--- src/rtl/core_pkg.sv ---
// Shared definitions for the RV64I core front end.
//   OP_*   : major opcodes handled by the decode stage
//   ALU_*  : ALU control codes, shared with the alu block
//   dec_state_e : load-use hazard FSM state encoding
//   dec_ctl_t   : decoded control bundle for one instruction
package core_pkg;

    localparam logic [6:0] OP_R  = 7'b0110011;
    localparam logic [6:0] OP_I  = 7'b0010011;
    localparam logic [6:0] OP_LD = 7'b0000011;
    localparam logic [6:0] OP_SD = 7'b0100011;
    localparam logic [6:0] OP_BR = 7'b1100011;

    localparam logic [3:0] ALU_AND = 4'b0000;
    localparam logic [3:0] ALU_OR  = 4'b0001;
    localparam logic [3:0] ALU_ADD = 4'b0010;
    localparam logic [3:0] ALU_SUB = 4'b0110;

    typedef enum logic {
        ST_RUN    = 1'b0,
        ST_BUBBLE = 1'b1
    } dec_state_e;

    typedef struct packed {
        logic [3:0] alu_ctl;
        logic       alu_src;
        logic       reg_write;
        logic       mem_read;
        logic       mem_write;
        logic       branch;
        logic       illegal;
        logic       uses_rs2;
    } dec_ctl_t;

endpackage

--- src/rtl/imm_gen.sv ---
// Immediate generator: extracts and sign-extends the immediate field of an
// instruction according to its major opcode. Purely combinational.
//   instr : instruction word (ILEN)
//   imm   : sign-extended immediate (XLEN); zero for R-type and unknown opcodes
module imm_gen
    import core_pkg::*;
#(
    parameter int XLEN = 64,
    parameter int ILEN = 32
) (
    input  logic [ILEN-1:0] instr,
    output logic [XLEN-1:0] imm
);

    always_comb begin
        imm = '0;
        case (instr[6:0])
            OP_I, OP_LD: imm = {{(XLEN-12){instr[31]}}, instr[31:20]};
            OP_SD:       imm = {{(XLEN-12){instr[31]}}, instr[31:25], instr[11:7]};
            // Branch offsets are halfword aligned, so bit 0 is implicit.
            OP_BR:       imm = {{(XLEN-13){instr[31]}}, instr[31], instr[7],
                                instr[30:25], instr[11:8], 1'b0};
            default:     imm = '0;
        endcase
    end

endmodule

--- src/rtl/decode_stage.sv ---
// Instruction decode stage with ID/EX pipeline register and load-use hazard
// detection.
//
//   state  | meaning
//   -------+---------------------------------------------------------------
//   RUN    | normal decode; a load-use hazard stalls fetch and loads a bubble
//   BUBBLE | the stalled instruction is being re-presented and decodes normally
//
// Ports:
//   i_Clk, i_Rst_n       : clock, asynchronous active-low reset
//   i_Instr, i_Valid     : instruction from fetch and its valid flag
//   i_Rs1Data, i_Rs2Data : register-file read data for rs1/rs2 of i_Instr
//   i_Flush              : kill the instruction being decoded
//   o_Stall              : combinational fetch hold request (load-use hazard)
//   o_Valid .. o_Illegal : ID/EX register contents driving the ALU and later stages
module decode_stage
    import core_pkg::*;
#(
    parameter int XLEN = 64,
    parameter int ILEN = 32
) (
    input  logic            i_Clk,
    input  logic            i_Rst_n,
    input  logic [ILEN-1:0] i_Instr,
    input  logic            i_Valid,
    input  logic [XLEN-1:0] i_Rs1Data,
    input  logic [XLEN-1:0] i_Rs2Data,
    input  logic            i_Flush,
    output logic            o_Stall,
    output logic            o_Valid,
    output logic [3:0]      o_ALUctl,
    output logic            o_ALUsrc,
    output logic [XLEN-1:0] o_Rs1,
    output logic [XLEN-1:0] o_Rs2,
    output logic [XLEN-1:0] o_Immediate,
    output logic [4:0]      o_RdAddr,
    output logic            o_RegWrite,
    output logic            o_MemRead,
    output logic            o_MemWrite,
    output logic            o_Branch,
    output logic            o_Illegal
);

    logic [6:0] opcode;
    logic [2:0] funct3;
    logic [6:0] funct7;
    logic [4:0] rs1_addr;
    logic [4:0] rs2_addr;
    logic [4:0] rd_addr;

    assign opcode   = i_Instr[6:0];
    assign rd_addr  = i_Instr[11:7];
    assign funct3   = i_Instr[14:12];
    assign rs1_addr = i_Instr[19:15];
    assign rs2_addr = i_Instr[24:20];
    assign funct7   = i_Instr[31:25];

    logic [XLEN-1:0] imm;

    imm_gen #(
        .XLEN (XLEN),
        .ILEN (ILEN)
    ) u_imm_gen (
        .instr (i_Instr),
        .imm   (imm)
    );

    dec_ctl_t dec;
    logic     legal;

    always_comb begin
        dec         = '0;
        dec.alu_ctl = ALU_ADD;
        legal       = 1'b1;
        case (opcode)
            OP_R: begin
                dec.reg_write = 1'b1;
                dec.uses_rs2  = 1'b1;
                if (funct3 == 3'b000 && funct7 == 7'b0000000)      dec.alu_ctl = ALU_ADD;
                else if (funct3 == 3'b000 && funct7 == 7'b0100000) dec.alu_ctl = ALU_SUB;
                else if (funct3 == 3'b111 && funct7 == 7'b0000000) dec.alu_ctl = ALU_AND;
                else if (funct3 == 3'b110 && funct7 == 7'b0000000) dec.alu_ctl = ALU_OR;
                else                                               legal       = 1'b0;
            end
            OP_I: begin
                dec.alu_src   = 1'b1;
                dec.reg_write = 1'b1;
                case (funct3)
                    3'b000:  dec.alu_ctl = ALU_ADD;
                    3'b111:  dec.alu_ctl = ALU_AND;
                    3'b110:  dec.alu_ctl = ALU_OR;
                    default: legal       = 1'b0;
                endcase
            end
            OP_LD: begin
                dec.alu_src   = 1'b1;
                dec.mem_read  = 1'b1;
                dec.reg_write = 1'b1;
                legal         = (funct3 == 3'b011);
            end
            OP_SD: begin
                dec.alu_src   = 1'b1;
                dec.mem_write = 1'b1;
                dec.uses_rs2  = 1'b1;
                legal         = (funct3 == 3'b011);
            end
            OP_BR: begin
                dec.alu_ctl  = ALU_SUB;
                dec.branch   = 1'b1;
                dec.uses_rs2 = 1'b1;
                legal        = (funct3 == 3'b000);
            end
            default: legal = 1'b0;
        endcase
        // Unsupported encodings still travel down the pipe so the trap logic
        // sees them, but with every side-effecting control suppressed.
        if (!legal) begin
            dec         = '0;
            dec.alu_ctl = ALU_ADD;
            dec.illegal = 1'b1;
        end
    end

    dec_state_e      state_q, state_d;
    logic            valid_q, valid_d;
    logic [3:0]      alu_ctl_q, alu_ctl_d;
    logic            alu_src_q, alu_src_d;
    logic [XLEN-1:0] rs1_q, rs1_d;
    logic [XLEN-1:0] rs2_q, rs2_d;
    logic [XLEN-1:0] imm_q, imm_d;
    logic [4:0]      rd_q, rd_d;
    logic            reg_write_q, reg_write_d;
    logic            mem_read_q, mem_read_d;
    logic            mem_write_q, mem_write_d;
    logic            branch_q, branch_d;
    logic            illegal_q, illegal_d;

    logic hazard;
    logic load;

    // Only the instruction fields and the ID/EX register feed the hazard
    // term; register-file data is kept off this path.
    assign hazard = (state_q == ST_RUN) && valid_q && mem_read_q && (rd_q != 5'd0)
                    && i_Valid
                    && ((rd_q == rs1_addr) || ((rd_q == rs2_addr) && dec.uses_rs2));

    always_comb begin
        state_d = ST_RUN;
        load    = 1'b0;
        o_Stall = 1'b0;
        if (i_Flush) begin
            state_d = ST_RUN;
        end else if (hazard) begin
            state_d = ST_BUBBLE;
            o_Stall = 1'b1;
        end else begin
            load = i_Valid;
        end
    end

    // Bubbles only clear valid and the side-effecting controls; the datapath
    // fields keep their previous contents.
    always_comb begin
        valid_d     = 1'b0;
        reg_write_d = 1'b0;
        mem_read_d  = 1'b0;
        mem_write_d = 1'b0;
        branch_d    = 1'b0;
        illegal_d   = 1'b0;
        alu_ctl_d   = alu_ctl_q;
        alu_src_d   = alu_src_q;
        rs1_d       = rs1_q;
        rs2_d       = rs2_q;
        imm_d       = imm_q;
        rd_d        = rd_q;
        if (load) begin
            valid_d     = 1'b1;
            reg_write_d = dec.reg_write;
            mem_read_d  = dec.mem_read;
            mem_write_d = dec.mem_write;
            branch_d    = dec.branch;
            illegal_d   = dec.illegal;
            alu_ctl_d   = dec.alu_ctl;
            alu_src_d   = dec.alu_src;
            rs1_d       = i_Rs1Data;
            rs2_d       = i_Rs2Data;
            imm_d       = imm;
            rd_d        = rd_addr;
        end
    end

    always_ff @(posedge i_Clk or negedge i_Rst_n) begin
        if (!i_Rst_n) begin
            state_q     <= ST_RUN;
            valid_q     <= 1'b0;
            alu_ctl_q   <= 4'b0000;
            alu_src_q   <= 1'b0;
            rs1_q       <= '0;
            rs2_q       <= '0;
            imm_q       <= '0;
            rd_q        <= 5'd0;
            reg_write_q <= 1'b0;
            mem_read_q  <= 1'b0;
            mem_write_q <= 1'b0;
            branch_q    <= 1'b0;
            illegal_q   <= 1'b0;
        end else begin
            state_q     <= state_d;
            valid_q     <= valid_d;
            alu_ctl_q   <= alu_ctl_d;
            alu_src_q   <= alu_src_d;
            rs1_q       <= rs1_d;
            rs2_q       <= rs2_d;
            imm_q       <= imm_d;
            rd_q        <= rd_d;
            reg_write_q <= reg_write_d;
            mem_read_q  <= mem_read_d;
            mem_write_q <= mem_write_d;
            branch_q    <= branch_d;
            illegal_q   <= illegal_d;
        end
    end

    assign o_Valid     = valid_q;
    assign o_ALUctl    = alu_ctl_q;
    assign o_ALUsrc    = alu_src_q;
    assign o_Rs1       = rs1_q;
    assign o_Rs2       = rs2_q;
    assign o_Immediate = imm_q;
    assign o_RdAddr    = rd_q;
    assign o_RegWrite  = reg_write_q;
    assign o_MemRead   = mem_read_q;
    assign o_MemWrite  = mem_write_q;
    assign o_Branch    = branch_q;
    assign o_Illegal   = illegal_q;

endmodule

--- config.mk ---
export PLATFORM = asap7
export DESIGN_NAME = decode_stage
export DESIGN_NICKNAME = d
export VERILOG_FILES = /design/src/rtl/core_pkg.sv /design/src/rtl/imm_gen.sv /design/src/rtl/decode_stage.sv
export SDC_FILE = /design/constraint.sdc
export NUM_CORES = 1
export LEC_CHECK = 0
export ABC_AREA = 1
export BUFFER_PORTS_ARGS = -buffer_cell BUFx4_ASAP7_75t_R
export CORE_ASPECT_RATIO = 0.9
export CORE_UTILIZATION = 53
export CORNER = BC
export CTS_CLUSTER_SIZE = 14
export DETAILED_ROUTE_END_ITERATION = 10
export GPL_ROUTABILITY_DRIVEN = 0
export PLACE_DENSITY = 0.83
export SYNTH_ARGS = -nofsm -noshare
export SYNTH_HDL_FRONTEND = slang
export SYNTH_SLANG_ARGS = --single-unit
--- constraint.sdc ---
# times in ps, capacitances in fF
create_clock -name i_Clk -period 295 [get_ports i_Clk]
set_input_delay 14.75 -clock i_Clk [delete_from_list [all_inputs] [get_ports i_Clk]]
set_output_delay 14.75 -clock i_Clk [all_outputs]
set_load 0.5 [all_outputs]
==> metrics.csv, run 1 <==
stage;metric;value;unit
status;outcome;finished clean;
setup_path;end_kind;flop;
die;coreArea;273.1;µm²
timing;tightest_slew;273.2;ps
grt;grt-ovfl-total;0;
logic_synthesis;synth_cell_types;31;
setup_path;r2r_end;o_Rs2[18];
die;start_util;53.57;%
timing;finalCritPeriodShare;93.21;%
timing;report.final.slew_viol_count;0;
power_and_ir_drop;internal-power;1.551;mW
timing;min_period;275.0;ps
finish;drive_gt1_share;47.10;%
routing;drt_iter0_drc;223;
logic_synthesis;synth_area;146.3;µm²
power_and_ir_drop;p_clk_share;34.1;%
logic_synthesis;yosys.area.top_type;DFFASRHQNx1;
place;place.port_buffers;371;
power_and_ir_drop;power;2.322;mW
die;io_pins;373;
min_path;hp-start;i_Instr[11];
cts;clkTransAtPathRegs;15;ps
timing;rsz0062_at_grt;no;
setup_path;critPathArrivalTime;322;ps
die;die_x;19.51;µm
cts;cts_tree;built;
cts;clock_sinks;157;
setup_path;crit_type;flop to flop;
setup_path;r2r-start;o_RdAddr[0];
cts;post_cts_resize_count;0;
cts;cts_setup_buffers;0;
timing;clock.fmax;3.637;GHz
timing;fin_ws;20.02;ps
timing;tns;0;ps
logic_synthesis;synth_top_area_share;40.67;%
finish;area_growth;53.09;%
die;rows;58;
timing;setup_viol;0;
min_path;holdPathStages;5;
finish;diodes;0;
min_path;holdPathEnd;o_Immediate[4];
cts;root_buffer;BUFx4;
timing;slew-limit-headroom;14.62;%
power_and_ir_drop;combinationalPowerShare;33.6;%
routing;firstDrtPassIters;4;
timing;fin_hold_ws;2.785;ps
routing;vias;13180;
power_and_ir_drop;power_per_cell_area;10370;nW/µm²
grt;grt_first_pass_wirelength;6228;µm
min_path;hold_path_class;input port to flop;
setup_path;path_max_fanout;56;
power_and_ir_drop;seqPwrFrac;32.3;%
setup_path;reg2reg_depth;10;
setup_path;r2r_setup_slack;20;ps
cts;tritoncts.num_buffers;17;
cts;clock_latency;63;ps
job;max_cap_viol_count;0;
die;dieArea;346.6;µm²
routing;wirelength;4418;µm
grt;grt_usage;13.94;%
cts;cts_hold_buf;321;
place;post-place-ws;43.06;ps
logic_synthesis;netlist_instances;1008;
grt;grt_max_degree;76;
power_and_ir_drop;leakagePower;126.5;nW
logic_synthesis;yosysWarnings;1;
routing;viasPerCell;6.489;
power_and_ir_drop;netSwitchingPower;0.7713;mW
power_and_ir_drop;swShare;33.21;%
finish;final_nets;2066;
logic_synthesis;synth.top_cells.by_area;DFFASRHQNx1, NAND3x1, OAI21x1, NAND2x1, INVx1;
setup_path;required;342;ps
logic_synthesis;syn_avg_cell_area;0.1452;µm²
routing;drcViolationCount;0;
routing;routedWlPerCell;2.175;µm
cts;clk_path_buf_depth;2;
power_and_ir_drop;peakVddDrop;4748;µV
routing;drtAntennaViolNets;0;
timing;hold_violations;0;
cts;h-tree-depth;4;
timing;fin_skew;4.601;ps
setup_path;start_kind;flop;
place;dp_hpwl;2597;µm
die;die_y;17.76;µm
logic_synthesis;yosys_register_bits;157;
grt;first_global_vias;11770;
logic_synthesis;yosysSeqAreaShare;40.67;%
[layer usage]
metal / part of all wire [%] / global-route usage (%) / up-vias / wire [µm]
M2: 30 / 29.55 / 7094 / 1323
M5: 3.8 / 3.143 / 0 / 167
M6: 0 / 0 / 0 / 0
M7: 0 / 0 / - / 0
M4: 15 / 6.525 / 196 / 680
M3: 51 / 29.16 / 1173 / 2245
M1: - / - / 4716 / -
[cell usage in the layout (no fill, tap or decap), types with 16 or more instances in the layout]
cell type	netlist	final
BUFx2	89	432
BUFx4	0	372
INVx1	175	174
NAND2x1	165	165
OAI21x1	157	157
DFFASRHQNx1	157	157
TIEHIx1	1	157
NAND3x1	154	154
BUFx3	8	20
NOR2x1	19	18
BUFx10	0	16
[cell usage after synthesis]
master         n
AND2x2        11
AND3x1         3
AND3x2         1
AND3x4         1
AND4x1         2
AND5x1         1
AO21x1         3
AO22x1         1
AO32x1         5
AOI21x1        5
BUFx12f       19
BUFx2         89
BUFx3          8
BUFx4f         1
BUFx6f         1
DFFASRHQNx1  157
INVx1        175
INVx2          4
NAND2x1      165
NAND2x2        3
NAND3x1      154
NOR2x1        19
NOR2x2         4
NOR3x1         5
NOR3x2         1
OAI21x1      157
OR4x1          1
TIEHIx1        1
TIELOx1        1
XNOR2x1        4
XOR2x2         6
[stage by stage]
stage	utilization (%)	std cells	instance area, µm²
floorplan	-	1164	153.1
global placement	68.14	1567	186.1
detailed placement	68.14	1567	186.1
CTS	79.05	1920	215.9
global route	82.01	2031	224.0
finish	82.01	2031	224.0
[worst max path at each step]
stage / start / endpoint / slack [ps] / depth (start not counted)
global route: o_RdAddr[0] / o_Stall / 16 / 9
CTS: o_RdAddr[0] / o_Stall / 25 / 9
floorplan: o_RdAddr[0] / o_Immediate[62] / 63 / 11
global placement: o_RdAddr[0] / o_Rs2[15] / 47 / 11
detailed placement: o_RdAddr[0] / o_Rs1[53] / 43 / 11
finish: o_RdAddr[0] / o_Rs2[18] / 20 / 10
[registers in the layout (all words and copies together) (netlist names), 3 cells and up]
signal / cells
o_ALUctl: 3
o_Rs2: 64
o_Rs1: 64
o_Immediate: 13
o_RdAddr: 5
[power groups by stage]
| stage | Clock, mW | Combinational, mW | Sequential (mW) |
|---|---|---|---|
| after floorplan | 0 | 0.331 | 0.758 |
| after global placement | 0 | 0.635 | 0.760 |
| after detailed placement | 0 | 0.641 | 0.761 |
| after CTS | 0.790 | 0.728 | 0.748 |
| after global routing | 0.816 | 0.807 | 0.752 |
| final | 0.792 | 0.781 | 0.750 |
[cell type report]
cell class | instances | area, µm²
clock inverter | 12 | 2.377
inverter | 179 | 7.917
multi-input combinational | 552 | 66.46
timing repair buffer | 837 | 73.44
fill | 932 | 49.13
clock buffer | 20 | 4.010
sequential | 157 | 59.52
tie | 158 | 6.911
tap | 116 | 3.383
[cell families (layout without fill, tap and decap cells)]
family | after synthesis | in the layout | synth area share, %
other | 2 | 158 | 0.05978
DFF | 157 | 157 | 40.67
and+or+nand+nor | 371 | 371 | 30.66
AOI/OAI and AO/OA | 171 | 171 | 13.58
buffers and inverters | 297 | 1048 | 13.89
xor gates and xnor gates | 10 | 10 | 1.136
[worst max-delay path, cell delays in order (launching register included)]
cell         delay [ps]
DFFASRHQNx1          54
XNOR2x1              21
NOR2x1                8
AND3x1               20
NAND2x1              10
INVx1                14
OAI21x1              11
AOI21x1              18
BUFx24               25
OAI21x1              17
NAND2x1              17
Power figures use the tool's default switching activity.
==> run 2, diff against run 1 <==
Settings changed: CTS_BUF_LIST from default to BUFx16f_ASAP7_75t_R.
==> metrics.csv, run 2 (synthesized netlist as in run 1, its figures left out) <==
stage;metric;value;unit
routing;firstDrtPassIters;4;
timing;clock.fmax;3.701;GHz
routing;wl_m4;599;µm
min_path;hp-start;i_Rs1Data[50];
timing;tns;0;ps
grt;first_global_vias;11230;
place;post-place-ws;43.06;ps
power_and_ir_drop;power;2.451;mW
job;max_cap_viol_count;0;
setup_path;crit_type;flop to flop;
setup_path;critPathArrivalTime;301;ps
setup_path;r2r-start;o_RdAddr[0];
setup_path;end_kind;flop;
place;place_inst;1567;
finish;fin_cells;1850;
power_and_ir_drop;combinationalPowerShare;29.6;%
cts;clkTransAtPathRegs;11;ps
timing;slew-limit-headroom;26.34;%
timing;report.final.slew_viol_count;0;
cts;root_buffer;BUFx16f;
power_and_ir_drop;leakagePower;115.4;nW
setup_path;start_kind;flop;
timing;min_period;270.2;ps
die;die_y;17.76;µm
cts;h-tree-depth;4;
die;dieArea;346.6;µm²
timing;setup_viol;0;
power_and_ir_drop;peakVddDrop;7655;µV
cts;cts_tree;built;
routing;drt_iter0_drc;228;
power_and_ir_drop;internal-power;1.669;mW
place;dp_hpwl;2597;µm
grt;grt_max_degree;76;
timing;fin_ws;24.77;ps
timing;fin_skew;4.861;ps
finish;area_growth;45.18;%
finish;finalInstanceArea;212.4;µm²
power_and_ir_drop;power_per_cell_area;11540;nW/µm²
grt;grt_usage;13.24;%
status;outcome;finished clean;
timing;fin_hold_ws;0.3383;ps
routing;vias;11940;
power_and_ir_drop;netSwitchingPower;0.7818;mW
finish;nFillCells;1090;
routing;drcViolationCount;0;
die;rows;58;
setup_path;r2r_setup_slack;25;ps
grt;grt_first_pass_wirelength;5924;µm
setup_path;crit_start;o_RdAddr[0];
routing;drt-m2-wl;1228;µm
setup_path;path_cells;XNOR2x1 -> NOR2x1 -> AND3x1 -> NAND2x1 -> INVx1 -> OAI21x1 -> AOI21x1 -> BUFx24 -> OAI21x1 -> NAND2x1;
power_and_ir_drop;swShare;31.89;%
setup_path;required;326;ps
place;place.port_buffers;371;
routing;wirelength;3801;µm
routing;drtAntennaViolNets;0;
cts;clk_path_buf_depth;2;
setup_path;reg2reg_depth;10;
timing;rsz0062_at_grt;no;
routing;routedWlPerCell;2.055;µm
routing;viasPerCell;6.451;
die;io_pins;373;
setup_path;cpMaxStageDelayCell;DFFASRHQNx1;
finish;final_nets;1885;
routing;wl_m3;1831;µm
setup_path;slowest_delay;53;ps
cts;clock_latency;47;ps
finish;final_util;77.77;%
power_and_ir_drop;seqPwrFrac;30.6;%
die;start_util;53.57;%
min_path;holdPathStages;4;
cts;cts_setup_buffers;0;
cts;tritoncts.num_buffers;17;
grt;grt-ovfl-total;0;
die;coreArea;273.1;µm²
place;placement.cell_area;186.1;µm²
power_and_ir_drop;p_clk_share;39.8;%
finish;drive_gt1_share;41.58;%
min_path;hold_path_class;input port to flop;
min_path;holdPathEnd;o_Rs1[50];
die;die_x;19.51;µm
finish;layout_commonest_cell;BUFx4;
finish;layout_common_cells;BUFx4, BUFx2, INVx1, NAND2x1;
setup_path;r2r_end;o_Rs1[43];
timing;finalCritPeriodShare;91.60;%
setup_path;path_max_fanout;56;
timing;hold_violations;0;
timing;tightest_slew;235.7;ps
finish;diodes;0;
cts;clock_sinks;157;
==> run 2: layer usage <==
metal | share of wire [%] | GRT usage, % | vias up
M7 | 0 | 0 | -
M6 | 0 | 0 | 0
M5 | 3.8 | 3.389 | 0
M4 | 16 | 6.267 | 165
M3 | 48 | 26.30 | 1026
M2 | 32 | 29.35 | 6390
M1 | - | - | 4354
==> run 2: worst max path at each step <==
stage | end
floorplan | o_Immediate[62]
global placement | o_Rs2[15]
detailed placement | o_Rs1[53]
CTS | o_Rs2[0]
global route | o_Rs1[62]
finish | o_Rs1[43]
==> run 2: what timing repair did <==
action | in CTS | in global routing
endpoints found under the hold margin | 160 | 6
gates resized for setup | 0 | 0
hold buffers | 248 | 3
setup endpoints to repair | 0 | 0
==> run 2: worst max-delay path: cells and delay by family (launching register included) <==
kind	cells	cell delay, ps
compound gates	3	45
xor+xnor	1	21
buf+inv	2	40
flops	1	53
simple gates	4	51
==> run 2: cell type report <==
cell class	count	area (µm²)	area share (%)
clock inverters	15	2.552	1.201
tie cells	158	6.911	3.253
inverters	179	7.917	3.727
well taps	116	3.383	1.592
repair buffers	656	60.24	28.36
clock buffers	17	5.453	2.567
multi-input cells	552	66.46	31.28
flip-flops and latches	157	59.52	28.02
==> run 2: power groups by stage <==
stage | Combinational [mW] | Sequential [mW] | Clock, mW
2_1_floorplan | 0.331 | 0.758 | 0
3_3_place_gp | 0.635 | 0.760 | 0
3_5_place_dp | 0.641 | 0.761 | 0
4_1_cts | 0.715 | 0.750 | 0.980
5_1_grt | 0.755 | 0.753 | 1.01
6_report | 0.724 | 0.750 | 0.977
==> run 3, diff against run 2 <==
Settings changed: BUFFER_PORTS_ARGS -buffer_cell BUFx4_ASAP7_75t_R to default, CORE_UTILIZATION 53 to 60, DONT_BUFFER_PORTS from default to 1, PLACE_DENSITY 0.83 to 0.78.
==> metrics.csv, run 3 (synthesized netlist as in run 1, its figures left out) <==
stage;metric;value;unit
finish;layout_commonest_cell;BUFx2;
finish;fin_cells;1655;
finish;drive_gt1_share;34.52;%
setup_path;critPathArrivalTime;336;ps
status;violations;negative hold slack, negative setup slack;
cts;clock_sinks;157;
status;outcome;finished, violations left;
timing;slew-limit-headroom;13.73;%
power_and_ir_drop;netSwitchingPower;0.7675;mW
die;start_util;61.14;%
min_path;hold_path_class;input port to asynchronous set/reset pin;
power_and_ir_drop;internal-power;1.540;mW
power_and_ir_drop;swShare;33.25;%
cts;clkTransAtPathRegs;14;ps
routing;viasPerCell;6.700;
grt;first_global_vias;9354;
finish;final_nets;1698;
routing;vias;11090;
timing;hold_violations;2;
routing;routedWlPerCell;2.150;µm
die;rows;54;
timing;fin_hold_ws;-1.038;ps
cts;cts_tree;built;
grt;grt_usage;12.56;%
place;place.port_buffers;0;
die;coreArea;239.3;µm²
timing;fin_ws;-10.38;ps
cts;clk_path_buf_depth;2;
setup_path;path_cells;XNOR2x1 -> NOR2x1 -> AND3x1 -> NAND2x1 -> INVx1 -> OAI21x1 -> AOI21x1 -> BUFx24 -> OAI21x1 -> NAND2x1 -> BUFx2;
routing;drtAntennaViolNets;0;
routing;wirelength;3559;µm
place;placement.cell_area;147.8;µm²
setup_path;path_depth;11;
setup_path;reg2reg_depth;11;
setup_path;start_kind;flop;
finish;diodes;0;
timing;setup_viol;19;
routing;drt_iter0_drc;200;
timing;tightest_slew;276.1;ps
cts;root_buffer;BUFx16f;
cts;tritoncts.num_buffers;17;
cts;h-tree-depth;4;
die;io_pins;373;
setup_path;cpMaxStageDelayCell;DFFASRHQNx1;
timing;min_period;305.4;ps
timing;clock.fmax;3.275;GHz
place;dp_hpwl;2194;µm
grt;grt_max_degree;157;
setup_path;crit_start;o_RdAddr[3];
finish;area_growth;28.53;%
power_and_ir_drop;seqPwrFrac;32.5;%
setup_path;path_max_fanout;59;
setup_path;path_buf_inv;3;
finish;layout_common_cells;BUFx2, INVx1, NAND2x1;
power_and_ir_drop;leakagePower;99.33;nW
power_and_ir_drop;p_clk_share;42.4;%
finish;nFillCells;919;
timing;report.final.slew_viol_count;0;
cts;cts_setup_buffers;0;
die;die_x;18.46;µm
grt;grt-ovfl-total;0;
setup_path;slowest_delay;54;ps
setup_path;cpLargestDelayFamily;buffers and inverters;
job;max_cap_viol_count;0;
grt;grt_first_pass_wirelength;5026;µm
timing;fin_skew;6.268;ps
power_and_ir_drop;peakVddDrop;13790;µV
power_and_ir_drop;power_per_cell_area;12270;nW/µm²
power_and_ir_drop;combinationalPowerShare;25.0;%
setup_path;end_kind;flop;
die;die_y;16.82;µm
setup_path;crit_type;flop to flop;
finish;finalInstanceArea;188.1;µm²
power_and_ir_drop;power;2.308;mW
routing;firstDrtPassIters;4;
setup_path;required;326;ps
cts;clock_latency;49;ps
timing;finalCritPeriodShare;103.5;%
place;place_inst;1187;
setup_path;r2r-start;o_RdAddr[3];
die;dieArea;310.4;µm²
routing;drcViolationCount;0;
[run 3: final cells by class]
| cell class | instances | area (µm²) | area share (%) |
|---|---|---|---|
| clock inverters | 15 | 2.624 | 1.395 |
| tie cells | 158 | 6.911 | 3.675 |
| multi-input cells | 552 | 66.46 | 35.34 |
| clock buffers | 17 | 5.453 | 2.899 |
| inverters | 179 | 7.917 | 4.210 |
| well taps | 108 | 3.149 | 1.675 |
| flip-flops and latches | 157 | 59.52 | 31.65 |
| repair buffers | 469 | 36.04 | 19.16 |
[run 3: timing repair]
action,in CTS,in global routing
hold buffers,246,189
hold endpoints to repair,310,84
endpoints found under the setup margin,0,1
[run 3: per-layer routing]
| layer | up-vias | track usage, % | wire (µm) |
|---|---|---|---|
| M7 | - | 0 | 0 |
| M4 | 210 | 5.756 | 557 |
| M3 | 1089 | 25.22 | 1829 |
| M6 | 0 | 0 | 0 |
| M1 | 3978 | - | - |
| M2 | 5812 | 26.28 | 966 |
| M5 | 0 | 4.654 | 204 |
[run 3: worst min-delay path, cell delays in order]
cell and delay (ps):
BUFx2 10, BUFx2 12, BUFx2 12, BUFx8 23
[run 3: worst paths after layout]
path                                       end  slack (ps)
worst max-delay path                 o_Rs1[34]         -10
worst min-delay path                 o_Rs2[50]          -1
worst max register to register       o_Rs1[34]         -10
worst min register to register  o_Immediate[7]          47
max in group asynchronous            o_Rs2[19]         158
min in group i_Clk                  o_MemWrite         0.2
[run 3: power by group through the flow]
stage	Clock [mW]	Sequential, mW	Combinational (mW)
after floorplan	0	0.758	0.331
after global placement	0	0.760	0.361
after detailed placement	0	0.761	0.365
after CTS	0.983	0.750	0.486
after global routing	1.01	0.754	0.602
final	0.979	0.751	0.577
[run 3: stage by stage]
stage	utilization [%]	TNS, ps	hold WS, ps	setup WS [ps]
CTS	72.67	0	-31.63	1.572
detailed placement	61.76	0	5.057	41.88
floorplan	-	0	-2.154	62.59
global placement	61.76	0	5.817	47.25
global route	78.58	-4.634	0.3183	-1.516
finish	78.58	-114.5	-1.038	-10.38
